[config.mk]
export PLATFORM = asap7
export DESIGN_NAME = upuart_tx_arb
export DESIGN_NICKNAME = d
export VERILOG_FILES = /design/src/rtl/upuart_tx_arb_pkg.sv /design/src/rtl/upuart_rr_pick.sv /design/src/rtl/upuart_tx_arb.sv
export SDC_FILE = /design/constraint.sdc
export NUM_CORES = 1
export LEC_CHECK = 0
export BUFFER_PORTS_ARGS = -buffer_cell BUFx2_ASAP7_75t_R
export CAP_MARGIN = 20
export CORE_MARGIN = 1.2
export CORE_UTILIZATION = 50
export CORNER = TC
export CTS_BUF_LIST = BUFx8_ASAP7_75t_R
export DETAILED_ROUTE_END_ITERATION = 8
export PLACE_DENSITY_LB_ADDON = 0.1
export SLEW_MARGIN = 15
export SYNTH_ARGS = -nofsm -noshare
export SYNTH_HDL_FRONTEND = slang
export SYNTH_SLANG_ARGS = --single-unit
[constraint.sdc]
# times in ps, capacitances in fF
create_clock -name clk -period 315 [get_ports clk]
set_input_delay 63 -clock clk [delete_from_list [all_inputs] [get_ports clk]]
set_output_delay 63 -clock clk [all_outputs]
set_load 10 [all_outputs]
[src/rtl/upuart_tx_arb_pkg.sv]
// Shared types and helpers for the UART transmit arbiter and its round-robin picker.
package upuart_arb_pkg;

    typedef enum logic [1:0] {
        IDLE,
        SEND,
        WAIT_BUSY,
        WAIT_DONE
    } arb_state_t;

    localparam int BUSY_WAIT_MAX = 4;

    // Index width for an N-way rotate-priority pick; never narrower than one bit.
    function automatic int idx_width(input int n);
        return (n > 1) ? $clog2(n) : 1;
    endfunction

endpackage

[src/rtl/upuart_rr_pick.sv]
// Combinational round-robin pick: first set bit of valid searching upward from ptr+1 with wrap.
module upuart_rr_pick
    import upuart_arb_pkg::*;
#(
    parameter int N = 4
) (
    input  logic [N-1:0]              valid,
    input  logic [idx_width(N)-1:0]   ptr,
    output logic                      found,
    output logic [idx_width(N)-1:0]   idx
);

    localparam int IW = idx_width(N);

    logic [IW-1:0] cand [N];
    logic [N-1:0]  rot;

    // cand[gi] is the requester sitting gi+1 places after the pointer.
    for (genvar gi = 0; gi < N; gi++) begin : g_rot
        logic [IW:0] sum;
        assign sum       = {1'b0, ptr} + (IW+1)'(gi + 1);
        assign cand[gi]  = (sum >= (IW+1)'(N)) ? IW'(sum - (IW+1)'(N)) : sum[IW-1:0];
        assign rot[gi]   = valid[cand[gi]];
    end

    always_comb begin
        found = 1'b0;
        idx   = ptr;
        for (int k = N - 1; k >= 0; k--) begin
            if (rot[k]) begin
                found = 1'b1;
                idx   = cand[k];
            end
        end
    end

endmodule

[src/rtl/upuart_tx_arb.sv]
// Packet-locking round-robin arbiter feeding one UART TX core from NREQ byte streams.
module upuart_tx_arb
    import upuart_arb_pkg::*;
#(
    parameter int NREQ     = 4,
    parameter int LOCK_TMO = 1024
) (
    input  logic                         clk,
    input  logic                         rst,
    input  logic                         enable,
    input  logic [NREQ-1:0]              req_valid,
    input  logic [8*NREQ-1:0]            req_data,
    input  logic [NREQ-1:0]              req_last,
    output logic [NREQ-1:0]              req_ready,
    output logic [7:0]                   tx_data,
    output logic                         tx_wr,
    input  logic                         tx_busy,
    input  logic                         tx_cts,
    output logic                         grant_vld,
    output logic [idx_width(NREQ)-1:0]   grant_id,
    output logic                         tmo_pulse
);

    localparam int IW = idx_width(NREQ);
    localparam int TW = $clog2(LOCK_TMO + 1);
    localparam int BW = $clog2(BUSY_WAIT_MAX + 1);

    arb_state_t     state;
    logic [IW-1:0]  rr_ptr;
    logic           last_reg;
    logic [TW-1:0]  tmo_cnt;
    logic [BW-1:0]  busy_cnt;

    logic           pick_found;
    logic [IW-1:0]  pick_idx;
    logic           send_ok;
    logic           handshake;
    logic [7:0]     data_arr [NREQ];

    upuart_rr_pick #(.N(NREQ)) u_pick (
        .valid (req_valid),
        .ptr   (rr_ptr),
        .found (pick_found),
        .idx   (pick_idx)
    );

    assign send_ok   = tx_cts && !tx_busy;
    assign handshake = (state == SEND) && req_valid[grant_id] && send_ok;

    for (genvar gi = 0; gi < NREQ; gi++) begin : g_req
        assign data_arr[gi]  = req_data[8*gi +: 8];
        assign req_ready[gi] = (state == SEND) && (grant_id == IW'(gi)) && send_ok;
    end

    always_ff @(posedge clk or posedge rst) begin
        if (rst) begin
            state     <= IDLE;
            rr_ptr    <= IW'(NREQ - 1);
            last_reg  <= 1'b0;
            tmo_cnt   <= '0;
            busy_cnt  <= '0;
            grant_vld <= 1'b0;
            grant_id  <= '0;
            tx_data   <= '0;
            tx_wr     <= 1'b0;
            tmo_pulse <= 1'b0;
        end else begin
            tx_wr     <= 1'b0;
            tmo_pulse <= 1'b0;
            case (state)
                IDLE: begin
                    if (enable && pick_found) begin
                        grant_id  <= pick_idx;
                        grant_vld <= 1'b1;
                        tmo_cnt   <= '0;
                        state     <= SEND;
                    end
                end
                SEND: begin
                    if (handshake) begin
                        tx_data  <= data_arr[grant_id];
                        tx_wr    <= 1'b1;
                        last_reg <= req_last[grant_id];
                        tmo_cnt  <= '0;
                        busy_cnt <= '0;
                        state    <= WAIT_BUSY;
                    end else if (tx_cts) begin
                        // A CTS stall freezes the timeout; only an idle requester can lose the lock.
                        if (tmo_cnt == TW'(LOCK_TMO - 1)) begin
                            tmo_pulse <= 1'b1;
                            rr_ptr    <= grant_id;
                            grant_vld <= 1'b0;
                            state     <= IDLE;
                        end else if (tmo_cnt != '1) begin
                            tmo_cnt <= tmo_cnt + TW'(1);
                        end
                    end
                end
                WAIT_BUSY: begin
                    // A core that never raises busy is assumed to have taken the byte.
                    if (tx_busy || busy_cnt == BW'(BUSY_WAIT_MAX - 1)) begin
                        state <= WAIT_DONE;
                    end else begin
                        busy_cnt <= busy_cnt + BW'(1);
                    end
                end
                WAIT_DONE: begin
                    if (!tx_busy) begin
                        if (last_reg) begin
                            rr_ptr    <= grant_id;
                            grant_vld <= 1'b0;
                            state     <= IDLE;
                        end else begin
                            tmo_cnt <= '0;
                            state   <= SEND;
                        end
                    end
                end
                default: state <= IDLE;
            endcase
        end
    end

endmodule

[asap7_excerpts/config.mk]
# Excerpt of asap7/config.mk
# The design's config.mk overrides what is set with ?=.
export DONT_USE_CELLS          = *x1p*_ASAP7* *xp*_ASAP7*
export DONT_USE_CELLS          += SDF* ICG*
export PLACE_DENSITY ?= 0.60
export MIN_ROUTING_LAYER       ?= M2
export MIN_CLK_ROUTING_LAYER   ?= M4
export MAX_ROUTING_LAYER       ?= M7
[asap7_excerpts/tech.lef]
# Excerpt of asap7/lef/asap7_tech_1x_201209.lef
LAYER M1
  TYPE ROUTING ;
  DIRECTION VERTICAL ;
  PITCH 0.036 ;
  WIDTH 0.018 ;
END M1
LAYER M2
  TYPE ROUTING ;
  DIRECTION HORIZONTAL ;
  WIDTH 0.018 ;
  PITCH 0.045 0.036 ;
END M2
LAYER M3
  TYPE ROUTING ;
  DIRECTION VERTICAL ;
  PITCH 0.036 ;
  WIDTH 0.018 ;
END M3
LAYER M4
  TYPE ROUTING ;
  DIRECTION HORIZONTAL ;
  PITCH 0.048 ;
  WIDTH 0.024 ;
END M4
LAYER M5
  TYPE ROUTING ;
  DIRECTION VERTICAL ;
  PITCH 0.048 ;
  WIDTH 0.024 ;
END M5
LAYER M6
  TYPE ROUTING ;
  DIRECTION HORIZONTAL ;
  PITCH 0.064 ;
  WIDTH 0.032 ;
END M6
LAYER M7
  TYPE ROUTING ;
  DIRECTION VERTICAL ;
  PITCH 0.064 ;
  WIDTH 0.032 ;
  TYPE ROUTING ;
  DIRECTION VERTICAL ;
END M7
# Excerpt of asap7/lef/asap7sc7p5t_28_R_1x_220121a.lef
SITE asap7sc7p5t
  CLASS CORE ;
  SIZE 0.054 BY 0.270 ;
END asap7sc7p5t
[asap7_excerpts/setRC.tcl]
# Excerpt of asap7/setRC.tcl
# Resistance in kohm and capacitance in fF, per um of wire. Final timing uses extracted values instead.
set_layer_rc -layer M2 -resistance 4.62311E-02 -capacitance 1.84542E-01
set_layer_rc -layer M3 -resistance 3.63251E-02 -capacitance 1.53955E-01
set_layer_rc -layer M4 -resistance 2.03083E-02 -capacitance 1.89434E-01
set_layer_rc -layer M5 -resistance 1.93005E-02 -capacitance 1.71593E-01
set_layer_rc -layer M6 -resistance 1.18619E-02 -capacitance 1.76146E-01
set_layer_rc -layer M7 -resistance 1.25311E-02 -capacitance 1.47030E-01
set_wire_rc -signal -resistance 3.23151E-02 -capacitance 1.73323E-01
set_wire_rc -clock -resistance 5.13971E-02 -capacitance 1.44549E-01
[asap7_excerpts/cells.lib]
/* Parts of the Liberty data used for synthesis and timing (excerpt, values as in the source). It
   holds, for a selection of cell families, the type with the most instances after synthesis of the
   first run. It also covers part of the worst setup path after synthesis of the first run. Some of
   that path's arcs have their delay table, with only the index points near the path's slews and
   loads. The other tables are samples, cut to their first index points. Units and nominal
   conditions, the same in each file, are given once. Other cells, attributes and tables are
   omitted. */
/* asap7/lib/NLDM/asap7sc7p5t_AO_RVT_TT_nldm_211120.lib.gz */
library (asap7sc7p5t_AO_RVT_TT_nldm_211120) {
  delay_model : table_lookup;
  capacitive_load_unit (1,ff);
  leakage_power_unit : "1pW";
  time_unit : "1ps";
  voltage_unit : "1V";
  nom_temperature : 25;
  nom_voltage : 0.7;
  operating_conditions (PVT_0P7V_25C) {
    process : 1;
    temperature : 25;
    voltage : 0.7;
  }
  cell (AO21x1_ASAP7_75t_R) {
    area : 0.08748;
    leakage_power () {
      value : 121.333;
    }
    pin (Y) {
      direction : output;
      function : "(A1 * A2) + (B)";
    }
    pin (A1) {
      direction : input;
      capacitance : 0.556025;
      rise_capacitance : 0.556025;
      fall_capacitance : 0.547479;
    }
    pin (A2) {
      direction : input;
      capacitance : 0.57002;
      rise_capacitance : 0.57002;
      fall_capacitance : 0.56961;
    }
    pin (B) {
      direction : input;
      capacitance : 0.570737;
      rise_capacitance : 0.56451;
      fall_capacitance : 0.570737;
    }
  }
}
/* asap7/lib/NLDM/asap7sc7p5t_INVBUF_RVT_TT_nldm_220122.lib.gz */
library (asap7sc7p5t_INVBUF_RVT_TT_nldm_211120) {
  lu_table_template (delay_template_7x7_x1) {
    variable_1 : input_net_transition;
    variable_2 : total_output_net_capacitance;
  }
  cell (BUFx2_ASAP7_75t_R) {
    area : 0.0729;
    pin (Y) {
      direction : output;
      function : "A";
      timing () {
        related_pin : "A";
        timing_sense : positive_unate;
        timing_type : combinational;
        cell_fall (delay_template_7x7_x1) {
          index_1 ("10, 20, 40");
          index_2 ("5.76, 11.52");
          values ( \
            "28.4881, 38.1668", \
            "32.0155, 41.7962", \
            "38.7057, 48.4234" \
          );
        }
      }
    }
    pin (A) {
      direction : input;
      capacitance : 0.534279;
      rise_capacitance : 0.534279;
      fall_capacitance : 0.53423;
    }
  }
  cell (BUFx4f_ASAP7_75t_R) {
    area : 0.11664;
    pin (Y) {
      direction : output;
      function : "A";
      timing () {
        related_pin : "A";
        timing_sense : positive_unate;
        timing_type : combinational;
        cell_fall (delay_template_7x7_x1) {
          index_1 ("10, 20, 40");
          index_2 ("2.88, 5.76, 11.52");
          values ( \
            "19.3682, 22.2991, 27.5197", \
            "22.941, 25.9408, 31.1485", \
            "29.1482, 32.2832, 37.5894" \
          );
        }
      }
    }
    pin (A) {
      direction : input;
      capacitance : 1.00419;
      rise_capacitance : 1.00419;
      fall_capacitance : 1.00375;
    }
  }
  cell (INVx1_ASAP7_75t_R) {
    area : 0.04374;
    leakage_power () {
      value : 51.1588;
    }
    pin (Y) {
      direction : output;
      function : "!A";
      timing () {
        related_pin : "A";
        timing_sense : negative_unate;
        timing_type : combinational;
        cell_rise (delay_template_7x7_x1) {
          index_1 ("20, 40, 80");
          index_2 ("5.76, 11.52");
          values ( \
            "32.4575, 55.0418", \
            "39.9619, 62.513", \
            "54.3196, 77.9532" \
          );
        }
      }
    }
    pin (A) {
      direction : input;
      capacitance : 0.619928;
      rise_capacitance : 0.619928;
      fall_capacitance : 0.619647;
    }
  }
}
/* asap7/lib/NLDM/asap7sc7p5t_OA_RVT_TT_nldm_211120.lib.gz */
library (asap7sc7p5t_OA_RVT_TT_nldm_211120) {
  cell (OA211x2_ASAP7_75t_R) {
    area : 0.11664;
    leakage_power () {
      value : 158.446;
    }
    pin (Y) {
      direction : output;
      function : "(A1 * B * C) + (A2 * B * C)";
    }
    pin (A1) {
      direction : input;
      capacitance : 0.488092;
      rise_capacitance : 0.483123;
      fall_capacitance : 0.488092;
    }
    pin (A2) {
      direction : input;
      capacitance : 0.516908;
      rise_capacitance : 0.516651;
      fall_capacitance : 0.516908;
    }
    pin (B) {
      direction : input;
      capacitance : 0.393812;
      rise_capacitance : 0.393812;
      fall_capacitance : 0.387549;
    }
    pin (C) {
      direction : input;
      capacitance : 0.404454;
      rise_capacitance : 0.404454;
      fall_capacitance : 0.395856;
    }
  }
}
/* asap7/lib/NLDM/asap7sc7p5t_SEQ_RVT_TT_nldm_220123.lib */
library (asap7sc7p5t_SEQ_RVT_TT_nldm_220123) {
  lu_table_template (delay_template_7x7) {
    variable_1 : input_net_transition;
    variable_2 : total_output_net_capacitance;
  }
  power_lut_template (passive_power_template_7x1) {
    variable_1 : input_transition_time;
  }
  cell (DFFASRHQNx1_ASAP7_75t_R) {
    area : 0.37908;
    leakage_power () {
      value : 288.555;
    }
    pin (QN) {
      direction : output;
      function : "IQN";
      timing () {
        related_pin : "CLK";
        timing_sense : non_unate;
        timing_type : rising_edge;
        cell_fall (delay_template_7x7) {
          index_1 ("5, 10");
          index_2 ("0.72, 1.44");
          values ( \
            "52.3163, 58.133", \
            "54.0278, 59.8579" \
          );
        }
      }
    }
    pin (CLK) {
      direction : input;
      capacitance : 0.462899;
      rise_capacitance : 0.462899;
      fall_capacitance : 0.461096;
      internal_power () {
        when : "(!D * !RESETN * !SETN * !QN)";
        rise_power (passive_power_template_7x1) {
          index_1 ("5, 10");
          values ( \
            "0.267014, 0.264108" \
          );
        }
      }
    }
    pin (D) {
      direction : input;
      capacitance : 0.561679;
      rise_capacitance : 0.561679;
      fall_capacitance : 0.558755;
    }
    pin (RESETN) {
      direction : input;
      capacitance : 0.73979;
      rise_capacitance : 0.73979;
      fall_capacitance : 0.737324;
    }
    pin (SETN) {
      direction : input;
      capacitance : 1.07945;
      rise_capacitance : 1.07724;
      fall_capacitance : 1.07945;
    }
    ff (IQN,IQNN) {
      clear : "!SETN";
      clocked_on : "CLK";
      next_state : "!D";
      preset : "!RESETN";
    }
  }
}
/* asap7/lib/NLDM/asap7sc7p5t_SIMPLE_RVT_TT_nldm_211120.lib.gz */
library (asap7sc7p5t_SIMPLE_RVT_TT_nldm_211120) {
  lu_table_template (delay_template_7x7_x1) {
    variable_1 : input_net_transition;
    variable_2 : total_output_net_capacitance;
  }
  cell (AND3x1_ASAP7_75t_R) {
    area : 0.08748;
    pin (Y) {
      direction : output;
      function : "(A * B * C)";
      timing () {
        related_pin : "B";
        timing_sense : positive_unate;
        timing_type : combinational;
        cell_rise (delay_template_7x7_x1) {
          index_1 ("80, 160");
          index_2 ("2.88, 5.76, 11.52");
          values ( \
            "46.6283, 58.6928, 81.8073", \
            "54.9234, 67.0659, 90.2441" \
          );
        }
      }
    }
    pin (A) {
      direction : input;
      capacitance : 0.589755;
      rise_capacitance : 0.589102;
      fall_capacitance : 0.589755;
    }
    pin (B) {
      direction : input;
      capacitance : 0.553015;
      rise_capacitance : 0.553015;
      fall_capacitance : 0.541101;
    }
    pin (C) {
      direction : input;
      capacitance : 0.55229;
      rise_capacitance : 0.55229;
      fall_capacitance : 0.539277;
    }
  }
  cell (NAND2x1_ASAP7_75t_R) {
    area : 0.08748;
    leakage_power () {
      value : 91.2355;
    }
    pin (Y) {
      direction : output;
      function : "(!A) + (!B)";
    }
    pin (A) {
      direction : input;
      capacitance : 0.990183;
      rise_capacitance : 0.990183;
      fall_capacitance : 0.953971;
    }
    pin (B) {
      direction : input;
      capacitance : 0.990331;
      rise_capacitance : 0.988843;
      fall_capacitance : 0.990331;
    }
  }
}
# [Word level (Yosys, flattened, before mapping)]
# Cells that the tools add are included.
[word_totals] reg_bits=32 latch_bits=0 ramBits=0 rom_bits=0 in_bits=45 out_inout_bits=17 elab_cells=145 mem_count=0
[classes] n_addsub=10 n_mul=0 div_mod_pow=0 order_cmp=10 n_eq_ne=23 n_shift=0 muxes=65 bitwise=1 reduce_logical=26
[op_table] cell="$mux W11" count=7
[op_table] cell="$mux W2" count=19
[op_table] cell="$pmux W11 S3" count=1
[op_table] cell="$mux W1" count=23
[op_table] cell="$ne A2 B2 Y1 const B" count=9
[op_table] cell="$bmux W8 S2" count=1
[op_table] cell="$mux W8" count=2
[op_table] cell="$ge A3 B3 Y1 const B" count=5
[op_table] cell="$lt A2 B3 Y1 const B" count=5
[op_table] cell="$reduce_and A7 Y1" count=2
[op_table] cell="$bmux W1 S2" count=6
[op_table] cell="$logic_and A1 B1 Y1" count=12
[op_table] cell="$add A11 B1 Y11 const B" count=1
[op_table] cell="$eq A11 B10 Y1 const B" count=1
[op_table] cell="$ne A11 B11 Y1 const B" count=1
[op_table] cell="$eq A2 B2 Y1 const B" count=4
[op_table] cell="$pmux W2 S4" count=1
[op_table] cell="$sub A2 B1 Y2 const B" count=4
[op_table] cell="$add A2 B2 Y3 const B" count=2
[op_table] cell="$mux W3" count=2
[op_table] cell="$ne A3 B2 Y1 const B" count=2
[op_table] cell="$ne A3 B3 Y1 const B" count=2
[op_table] cell="$pmux W3 S2" count=1
[op_table] cell="$reduce_and A6 Y1" count=1
[op_table] cell="other kinds (17)" count=21

# [Longest topological paths before layout]
# Gate-level depths: netlist of the first run.
[depth] depth_word=12 ltp_mapped=7 mapped_depth_nobuf=5

# [By module]
# Synthesis of the first run repeated with hierarchy kept, for this count alone.
[hier_totals] cells_unflattened=274 hier_area_um2=33.796
[by_module_without_submodules] module="upuart_tx_arb" n_inst=1 cells_per_inst=259 area_each_um2=32.338 seq_area_each_um2=12.131
[by_module_without_submodules] module="upuart_rr_pick" n_inst=1 cells_per_inst=15 area_each_um2=1.458 seq_area_each_um2=0.000

# [Worst setup path before layout of the first run]
# OpenSTA, ideal clock, no wires.
[synth_path] path_kind="reg-to-output" start="register grant_id[1]" end="output port req_ready[2]" arrival_ps=242.2 path_slack_ps=9.8 path_stages_with_launch=5 n_path_buf=2 cell_sequence="DFFASRHQNx1 -> BUFx4f -> BUFx2 -> INVx1 -> AND3x1"
[synth_via] elab_chain_cells=3
[synth_rtl] element="from (decl)" line_no="upuart_tx_arb.sv:20" rtl="output logic [idx_width(NREQ)-1:0] grant_id,"
[synth_rtl] element="from (signal assigned)" line_no="upuart_tx_arb.sv:73" rtl="grant_id <= pick_idx;"
[synth_rtl] element="$eq A2 B2 Y1" line_no="upuart_tx_arb.sv:52" rtl="assign req_ready[gi] = (state == SEND) && (grant_id == IW'(gi)) && send_ok;"
[synth_rtl] element="$logic_and A1 B1 Y1 (2 in a row)" line_no="upuart_tx_arb.sv:52"
[synth_rtl] element="to (decl)" line_no="upuart_tx_arb.sv:14" rtl="output logic [NREQ-1:0] req_ready,"
# No other way between the ends.

# [Final worst setup path of the first run]
[layout_path] start="register state[1]" end="output port req_ready[3]"
[layout_via] elab_chain_cells=3
[layout_rtl] element="from (decl)" line_no="upuart_tx_arb.sv:28" rtl="arb_state_t state;"
[layout_rtl] element="from (signal assigned)" line_no="upuart_tx_arb.sv:57" rtl="state <= IDLE;"
[layout_rtl] element="from (signal assigned)" line_no="upuart_tx_arb.sv:76" rtl="state <= SEND;"
[layout_rtl] element="from (signal assigned)" line_no="upuart_tx_arb.sv:86" rtl="state <= WAIT_BUSY;"
[layout_rtl] element="$eq A2 B1 Y1" line_no="upuart_tx_arb.sv:52"
[layout_rtl] element="$logic_and A1 B1 Y1 (2 in a row)" line_no="upuart_tx_arb.sv:52"
# No other way between the ends.

# [Cells and area after synthesis of the first run, for the excerpt's cell types]
[synth_cells_by_type] cell="INVx1" count=54 total_area_um2=2.362
[synth_cells_by_type] cell="DFFASRHQNx1" count=32 total_area_um2=12.131
[synth_cells_by_type] cell="NAND2x1" count=26 total_area_um2=2.274
[synth_cells_by_type] cell="OA211x2" count=21 total_area_um2=2.449
[synth_cells_by_type] cell="AO21x1" count=19 total_area_um2=1.662
[synth_cells_by_type] cell="AND3x1" count=12 total_area_um2=1.050
[synth_cells_by_type] cell="BUFx2" count=6 total_area_um2=0.437
[synth_cells_by_type] cell="BUFx4f" count=1 total_area_um2=0.117
[synth_cells_by_type] cell="types not in the excerpt (29)" count=101 total_area_um2=10.979
[synth_cells_by_type] cell="total" count=272 total_area_um2=33.461

# [Worst setup path after synthesis of the first run, arc by arc]
# OpenSTA, ideal clock, no wires.
[synth_launch] path_kind="reg-to-output" launch_clock_arrival_ps=0.0
[synth_arcs] cell="DFFASRHQNx1" pins="CLK->QN" edges="rise->fall" input_transition_ps=0.0 load_cap_fF=1.00 cell_delay_ps=52.9 t_out_ps=52.9
[synth_arcs] cell="BUFx4f" pins="A->Y" edges="fall->fall" input_transition_ps=23.8 load_cap_fF=6.93 cell_delay_ps=28.2 t_out_ps=81.1
[synth_arcs] cell="BUFx2" pins="A->Y" edges="fall->fall" input_transition_ps=16.5 load_cap_fF=5.91 cell_delay_ps=31.0 t_out_ps=112.1
[synth_arcs] cell="INVx1" pins="A->Y" edges="fall->rise" input_transition_ps=24.2 load_cap_fF=10.55 cell_delay_ps=52.8 t_out_ps=164.9
[synth_arcs] cell="AND3x1" pins="B->Y" edges="rise->rise" input_transition_ps=94.5 load_cap_fF=10.00 cell_delay_ps=77.2 t_out_ps=242.2
[synth_path_end] arrival_ps=242.2 t_required_ps=252.0 path_slack_ps=9.8

==> results of run 1 <==
## power breakdown
group | switching, mW | internal [mW] | leakage (nW)
logic | 0.287 | 0.203 | 24.6
registers | 0.0397 | 0.153 | 5.15
clock network | 0.0400 | 0.0552 | 1.27
## kinds of logic after synthesis
family          after synthesis  synth area share
flops                        32            0.3625
buf+inv                      68            0.1129
compound gates               76            0.2549
other cells                   1          0.001307
simple gates                 95            0.2684
## layout make-up
cell class                      count  share of cell area
Clock buffer                        5             0.02068
Clock inverter                      2            0.002413
Inverter                           55             0.05860
Multi-Input combinational cell    171              0.4168
Sequential cell                    32              0.2868
Tap cell                           58             0.03999
Tie cell                           32             0.03309
Timing Repair Buffer               74              0.1417
## how the worst max path moves through the flow
stage	start	to	slack [ps]	cells after the start
global route	state[1]	req_ready[3]	-3	5
floorplan	grant_id[1]	req_ready[2]	10	4
finish	state[1]	req_ready[3]	5	5
CTS	state[0]	req_ready[2]	0.5	6
global placement	req_valid[0]	tmo_cnt[9]	22	6
detailed placement	req_valid[0]	tmo_cnt[9]	20	6
## placed cells by master (no fill, tap or decap), types with 2 or more instances in the layout
cell type and instances:
AND2x2 8, AND3x1 11, AND4x1 5, AND4x2 2, AO21x1 19, AO21x2 2
AO221x1 3, AO22x1 3, AO32x1 2, AOI21x1 5, BUFx2 57, BUFx3 11
BUFx6f 6, BUFx8 5, DFFASRHQNx1 32, INVx1 54, INVx2 2, NAND2x1 26
NOR2x1 8, NOR3x1 2, OA211x2 21, OA21x2 6, OAI21x1 11, OR2x2 5
OR3x1 19, OR4x1 2, TIEHIx1 32
## stage by stage
stage                     hold WS (ps)  cells  utilization
after global routing             29.98    429       0.6669
after detailed placement         56.69    417       0.6361
after floorplan                  54.75    303            -
after global placement           56.58    417       0.6361
after CTS                        29.84    427       0.6611
final                            27.51    429       0.6669
## layer usage
metal / track usage / vias to the layer above
M7: 0 / -
M2: 0.1792 / 1513
M1: - / 1086
M5: 0.03991 / 0
M6: 0 / 0
M4: 0.02651 / 44
M3: 0.1281 / 172
## synth_stat cells, types with 2 or more instances
cell,instances
AND4x2,2
NOR2x1,8
NOR3x1,2
OR3x1,19
AO21x1,19
OR2x2,5
OA21x2,6
AOI21x1,5
OR4x1,2
INVx1,54
AND4x1,5
AO221x1,3
OAI21x1,11
NAND2x1,26
AO32x1,2
OA211x2,21
BUFx6f,4
AO22x1,3
AND2x2,8
DFFASRHQNx1,32
AO21x2,2
BUFx3,2
AND3x1,12
BUFx2,6
## what timing repair did
item | CTS | global route
pin swaps | 1 | 0
setup buffers | 3 | 2
setup endpoints to repair | 4 | 4
resized for setup | 12 | 2
==> reports/metrics.cfg, run 1 <==
[detailed_routing]
wl_um = 701
wire_per_inst_um = 1.634
vias_per_cell = 6.562
vias = 2815
drt-m2-wl_um = 274
wl_m4_um = 68
wl_m3_um = 305
top_layer = M5
drt_iter0_drc = 67
ant_nets = 0
drtPass1Iterations = 3
drc = 0

[critical_path]
crit_buf_inv = 3
cp-start-kind = register
timing.rr.start = state[1]
rr_endpoint = tx_wr
crit_slowest_cell = DFFASRHQNx1
criticalPathCategory = register to primary output
slowest_delay_ps = 81
r2r_slack_ps = 18
critPathRequiredTime_ps = 252
crit_path_cell_trace = INVx5, OR4x1, OR3x1, INVx1, BUFx6f
r2r_cells = 6
cp-end-kind = primary output
cp_data_arrival_time_ps = 247
path_max_fanout = 5
cp_top_family = flip-flops

[synth]
ys_seq_area_frac = 0.3625
yosys.area.top_type = DFFASRHQNx1
synth_cell_type_count = 37
ys_seq_elements = 32
netlist.area_leader.share = 0.3625
postSynthAreaPerCell_um2 = 0.1230
yosys-top-cells-area = DFFASRHQNx1, OA211x2, INVx1, NAND2x1, AO21x1
yosys_warnings = 1
postSynthCellCount = 272
dominantRegCellSynth = DFFASRHQNx1
synthArstFlopShare = 1.000
synth_area_um2 = 33.46

[cells_and_area]
largest_reg_flops = 11
nNetsFinal = 416
regArea_um2 = 12.13
design_area_um2 = 42.30
synthToLayoutAreaGrowth_pct = 26.41
drive_gt1_frac = 0.3585
top_regs = tmo_cnt: 11 flops, tx_data: 8 flops, busy_cnt: 3 flops
fillerInstances = 380
multi_input_area_um2 = 17.63
top_register = tmo_cnt
n_antenna_cell = 0

[sta]
hold_viol_final = 0
rsz0062_at_grt = yes
slew-limit-headroom = 0.7285
finalCriticalPeriod_ps = 309.9
timing.final.crit_share = 0.9837
fin_tns_setup_ps = 0
setup_violations = 0
worst_slack_ps = 5.145
fmax_mhz = 3227
slew_viol_final = 0
finClkSkew_ps = 2.458
worst_pin_slew_ps = 86.88

[clocking]
tritoncts = built
path_clk_slew_ps = 14
max-clock-path-buffers = 2
hold_buffers = 0
cts_buffers = 5
clk_latency_ps = 47
root_buffer = BUFx8
htreeDepth = 2
clock-sinks = 32

[die]
die-area_um2 = 111.9
boundaryPins = 62
start_util = 0.5276
core_um2 = 63.42
num_rows = 29
die_y_um = 10.58
die_w_um = 10.58

[job]
cap_violations = 0

[place]
placed_area_um2 = 40.34
place_hpwl_um = 542.3
gp_congestion = 0.5586
post-place-ws_ps = 20.18
port-buffer-count = 61

[grt]
grt_pass1_vias = 2422
overflow = 0
grt_max_degree = 29
grt_pass1_wl_mm = 1.091
grt.total_usage = 0.07559

[power]
p_leak_nw = 31.02
p_total_mw = 0.7771
p_per_area_mw_per_mm2 = 18370
ir_worst_vdd_uv = 4356

[min_path]
hold_path_class = input port to asynchronous set/reset pin

[run_status]
status = complete, no violations

No activity file was read; power rests on OpenSTA's default activity.
==> run 2: changes to the inputs <==
- ABC_AREA: default -> 1
- CTS_BUF_LIST: BUFx8_ASAP7_75t_R -> BUFx4_ASAP7_75t_R BUFx8_ASAP7_75t_R BUFx16f_ASAP7_75t_R
==> run 2 against run 1 <==
Effect of this change:
- sequential power decreased by 6%
- largest power group unchanged
- synthesized cell count increased by 17%
- final area increased by 14%
- via count increased by 5.4%
- clock power decreased by 19%
- highest routed layer unchanged
- critical path depth increased by 1
==> reports/metrics.cfg, run 2 <==
[synth]
postSynthAreaPerCell_um2 = 0.1225
synthArstFlopShare = 1.000
dominantRegCellSynth = DFFASRHQNx1
yosysMostFrequentCell = INVx1
synth_area_um2 = 38.83
netlist.area_leader.share = 0.3124
synth_cell_type_count = 30
synthAdderAreaFrac = 0
synth_compound_area_frac = 0.2354
synth_comb_area_leader = simple AND/OR/NAND/NOR gates
yosys.area.top_type = DFFASRHQNx1
synth_simple_gate_area_share = 0.3196
postSynthCellCount = 317
ys_seq_elements = 32
netlist_top_cells_count = INVx1, NAND2x1, NOR2x1
synth_xor_area_frac = 0.04131
ys_seq_area_frac = 0.3124
yosys_warnings = 1
yosys-top-cells-area = DFFASRHQNx1, OAI21x1, NAND2x1, NOR2x1, AO21x1

[cells_and_area]
multi_input_area_um2 = 23.15
layout_common_cells = BUFx2, INVx1, NAND2x1, NOR2x1
largest_reg_flops = 11
synthToLayoutAreaGrowth_pct = 24.41
fillerInstances = 445
n_antenna_cell = 0
drive_gt1_frac = 0.3201
nNetsFinal = 472
final_common_cell = BUFx2
fin_util = 0.6391
regArea_um2 = 12.13
top_register = tmo_cnt
top_regs = tmo_cnt: 11 flops, tx_data: 8 flops, busy_cnt: 3 flops

[sta]
fmax_mhz = 3265
slew_viol_final = 0
hold_viol_final = 0
finClkSkew_ps = 3.355
worst_pin_slew_ps = 124.2
timing.final.crit_share = 0.9723
finalCriticalPeriod_ps = 306.3
setup_violations = 0
slew-limit-headroom = 0.6118
worst_slack_ps = 8.738

[detailed_routing]
wl_um = 785
drc = 0
ant_nets = 0
wire_per_inst_um = 1.596
vias_per_cell = 6.033
vias = 2968
drtPass1Iterations = 2
drt_iter0_drc = 39

[die]
die_w_um = 11.21
die_y_um = 11.21
boundaryPins = 62
core_um2 = 75.58
num_rows = 32
start_util = 0.5137
die-area_um2 = 125.7

[power]
p_leak_nw = 35.25
ir_worst_vdd_uv = 5243
p_per_area_mw_per_mm2 = 19470

[critical_path]
cp_data_arrival_time_ps = 243
timing.rr.start = grant_id[0]
r2r_slack_ps = 13
path_max_fanout = 4
startpoint = state[1]
criticalPathCategory = register to primary output
cp-start-kind = register
critPathRequiredTime_ps = 252
cp-end-kind = primary output

[clocking]
cts_buffers = 5
root_buffer = BUFx4
path_clk_slew_ps = 22
clk_latency_ps = 55
hold_buffers = 0
htreeDepth = 2
tritoncts = built
clock-sinks = 32
max-clock-path-buffers = 2

[grt]
grt.total_usage = 0.08130
grt_pass1_vias = 2960
grt_max_degree = 23
overflow = 0
grt_pass1_wl_mm = 1.325

[place]
place_hpwl_um = 621.7
post-place-ws_ps = 3.503
gp_congestion = 0.5507
port-buffer-count = 61

[min_path]
hold_path_class = input port to asynchronous set/reset pin

[run_status]
status = complete, no violations

[job]
cap_violations = 0

run 2: cell count changes after synthesis, moves of 8 or more:
cell     change
OA211x2     -21
OR3x1       -19
NAND2x1     +12
AOI21x1      +9
NOR2x1      +27
AO21x1      +10
OAI21x1     +18
INVx1       -11
NAND3x1      +9
XOR2x2       +8
AND3x1      +13
run 2: area by class of cell:
| class | count | area share |
|---|---|---|
| Clock buffer | 5 | 0.01056 |
| Clock inverter | 3 | 0.004528 |
| Inverter | 49 | 0.04769 |
| Multi-Input combinational cell | 222 | 0.4793 |
| Sequential cell | 32 | 0.2511 |
| Tap cell | 64 | 0.03864 |
| Tie cell | 32 | 0.02898 |
| Timing Repair Buffer | 85 | 0.1391 |
run 2: kinds of logic (layout without fill, tap and decap cells):
family                    Yosys count  count (layout)
DFF                                32              32
xor gates and xnor gates           10              10
AOI/OAI and AO/OA                  86              86
other                               1              32
buffers and inverters              62             142
and+or+nand+nor                   126             126
run 2: timing repair:
action | in CTS | in global routing
endpoints found under the hold margin | 0 | 0
gates resized for setup | 5 | 3
setup buffers | 6 | 6
endpoints found under the setup margin | 4 | 6
gates cloned | 0 | 0
pin swaps | 0 | 1
run 2: stage by stage:
stage / power [mW] / hold slack (ps) / std cells / setup TNS [ps] / cell area, um2
final: 0.9406 / 28.29 / 492 / 0 / 48.30
after global placement: 0.8328 / 59.51 / 473 / 0 / 46.47
after detailed placement: 0.8347 / 59.55 / 473 / 0 / 46.47
after global routing: 0.9827 / 29.76 / 492 / -1.479 / 48.30
after floorplan: 0.7504 / 56.99 / 348 / 0 / 40.18
after CTS: 0.9261 / 29.10 / 486 / 0 / 47.71
run 2: final timing paths:
path,end,cells after the start
max in group asynchronous,rr_ptr[1],3
worst min-delay path,tx_data[6],2
worst max register to register,tmo_cnt[4],9
min in group clk,tmo_pulse,2
worst min register to register,busy_cnt[1],1
worst max-delay path,req_ready[3],6
run 2: critical path: stages (launching register included):
cell and delay [ps]:
DFFASRHQNx1 73, INVx4 15, NOR2x2 14, NAND3x2 22
INVx2 14, AND2x2 22, BUFx4f 25
run 2: metal layers:
metal,GRT usage,wire [um]
M2,0.1688,279
M5,0.01996,26
M3,0.1629,385
M6,0,0
M4,0.04560,93
M7,0,0
run 2: report_power, final:
group / switching, mW / leakage [nW] / internal [mW]
Sequential: 0.0297 / 5.04 / 0.153
Combinational: 0.439 / 29.4 / 0.242
Clock: 0.0452 / 0.827 / 0.0323
Total: 0.514 / 35.3 / 0.427
==> run 3: changes to the inputs <==
- PLACE_DENSITY: default -> 0.79
- PLACE_DENSITY_LB_ADDON: 0.1 -> default
==> run 3 against run 2 <==
Effect of this change:
- register-to-register slack is essentially flat
- utilization grew 0.058 points
- setup slack lost 0.29 ps
- largest cell class unchanged
==> reports/metrics.cfg, run 3 (synthesized netlist as in run 2, its figures left out) <==
[run_status]
status = complete, no violations

[grt]
grt.total_usage = 0.08208
grt_pass1_wl_mm = 1.338
grt_pass1_vias = 2990
grt_max_degree = 27
overflow = 0

[clocking]
max-clock-path-buffers = 2
htreeDepth = 2
root_buffer = BUFx4
clk_latency_ps = 55
path_clk_slew_ps = 22
tritoncts = built
cts_buffers = 5
clock-sinks = 32

[die]
die_w_um = 11.21
core_um2 = 75.58
boundaryPins = 62
num_rows = 32
start_util = 0.5137
die_y_um = 11.21
die-area_um2 = 125.7

[cells_and_area]
top_regs = tmo_cnt: 11 flops, tx_data: 8 flops, busy_cnt: 3 flops
top_register = tmo_cnt
fillerInstances = 427
layout_common_cells = BUFx2, INVx1, NAND2x1, NOR2x1
multi_input_area_um2 = 23.15
instances_no_fill = 489
nNetsFinal = 469
regArea_um2 = 12.13
final_common_cell = BUFx2
drive_gt1_frac = 0.3153
n_antenna_cell = 0
largest_reg_flops = 11
synthToLayoutAreaGrowth_pct = 24.52
design_area_um2 = 48.35

[detailed_routing]
drt-m2-wl_um = 276
vias_per_cell = 6.256
ant_nets = 0
drc = 0
wl_um = 806
vias = 3059
wire_per_inst_um = 1.648
wl_m4_um = 110
wl_m3_um = 398
drt_iter0_drc = 42
drtPass1Iterations = 2

[critical_path]
cp_top_family = flip-flops
slowest_delay_ps = 74
cp-start-kind = register
crit_slowest_cell = DFFASRHQNx1
crit_buf_inv = 3
path_max_fanout = 4
startpoint = state[1]
criticalPathCategory = register to primary output
timing.rr.start = state[1]
crit_path_cell_trace = INVx4, NOR2x2, NAND3x2, INVx2, AND3x1, BUFx3
cp-end-kind = primary output
cp_data_arrival_time_ps = 244
critPathRequiredTime_ps = 252

[job]
cap_violations = 0

[place]
placed_area_um2 = 46.55
post-place-cells = 474
post-place-ws_ps = -1.977
gp_congestion = 0.5380
place_hpwl_um = 647.2
port-buffer-count = 61

[sta]
fmax_mhz = 3262
worst_slack_ps = 8.444
slew-limit-headroom = 0.6215
timing.final.crit_share = 0.9732
setup_violations = 0
rsz0062_at_grt = no
finClkSkew_ps = 2.995
finalCriticalPeriod_ps = 306.6
slew_viol_final = 0
worst_pin_slew_ps = 121.1
hold_viol_final = 0

[power]
p_per_area_mw_per_mm2 = 19620
p_total_mw = 0.9488
ir_worst_vdd_uv = 4780
p_leak_nw = 35.69

[min_path]
hold_path_class = input port to asynchronous set/reset pin

## run 3: layout make-up
class | count | share of cell area
sequential | 32 | 0.2509
tap | 64 | 0.03860
clock inverter | 1 | 0.001508
inverter | 49 | 0.04735
clock buffer | 7 | 0.01779
timing repair buffer | 82 | 0.1360
tie | 32 | 0.02895
multi-input combinational | 222 | 0.4789
## run 3: where the power goes
| group | internal [mW] | switching [mW] | total [mW] |
|---|---|---|---|
| logic | 0.234 | 0.438 | 0.672 |
| registers | 0.153 | 0.0302 | 0.183 |
| clock network | 0.0510 | 0.0432 | 0.0942 |
| total | 0.437 | 0.511 | 0.949 |
## run 3: worst paths after layout
| path | to | slack (ps) | depth (start not counted) |
|---|---|---|---|
| worst max register to register | tmo_cnt[2] | 14 | 9 |
| max in group asynchronous | tmo_cnt[9] | 226 | 3 |
| min in group clk | tmo_pulse | 38 | 2 |
| worst min-delay path | grant_vld | 20 | 2 |
| worst max-delay path | req_ready[1] | 8 | 6 |
| worst min register to register | busy_cnt[1] | 59 | 1 |
## run 3: metal layers
metal  track usage  vias up  share of wire
M1               -     1198              -
M2          0.1648     1663           0.34
M3          0.1679      175           0.49
M4         0.04849       23           0.14
M5         0.01929        0          0.026
M6               0        0              0
M7               0        -              0
## run 3: per-stage QoR
stage	utilization	TNS [ps]	hold WS [ps]
floorplan	-	0	56.99
global placement	0.6159	0	59.63
detailed placement	0.6159	-10.51	60.02
CTS	0.6350	0	20.36
global route	0.6397	0	19.35
finish	0.6397	0	20.25
## run 3: worst register-to-register path: stages, from the launching register on
cell and delay (ps):
DFFASRHQNx1 76, BUFx3 33, BUFx3 23, OAI21x1 22
OAI21x1 15, NOR2x1 22, OAI21x1 23, INVx2 35
OAI21x1 18, NAND2x1 15
## run 3: what timing repair did
action | in CTS | in global routing
setup endpoints to repair | 10 | 5
hold buffers | 0 | 0
gates resized for setup | 5 | 6
setup buffers | 5 | 2
pin swaps | 1 | 1
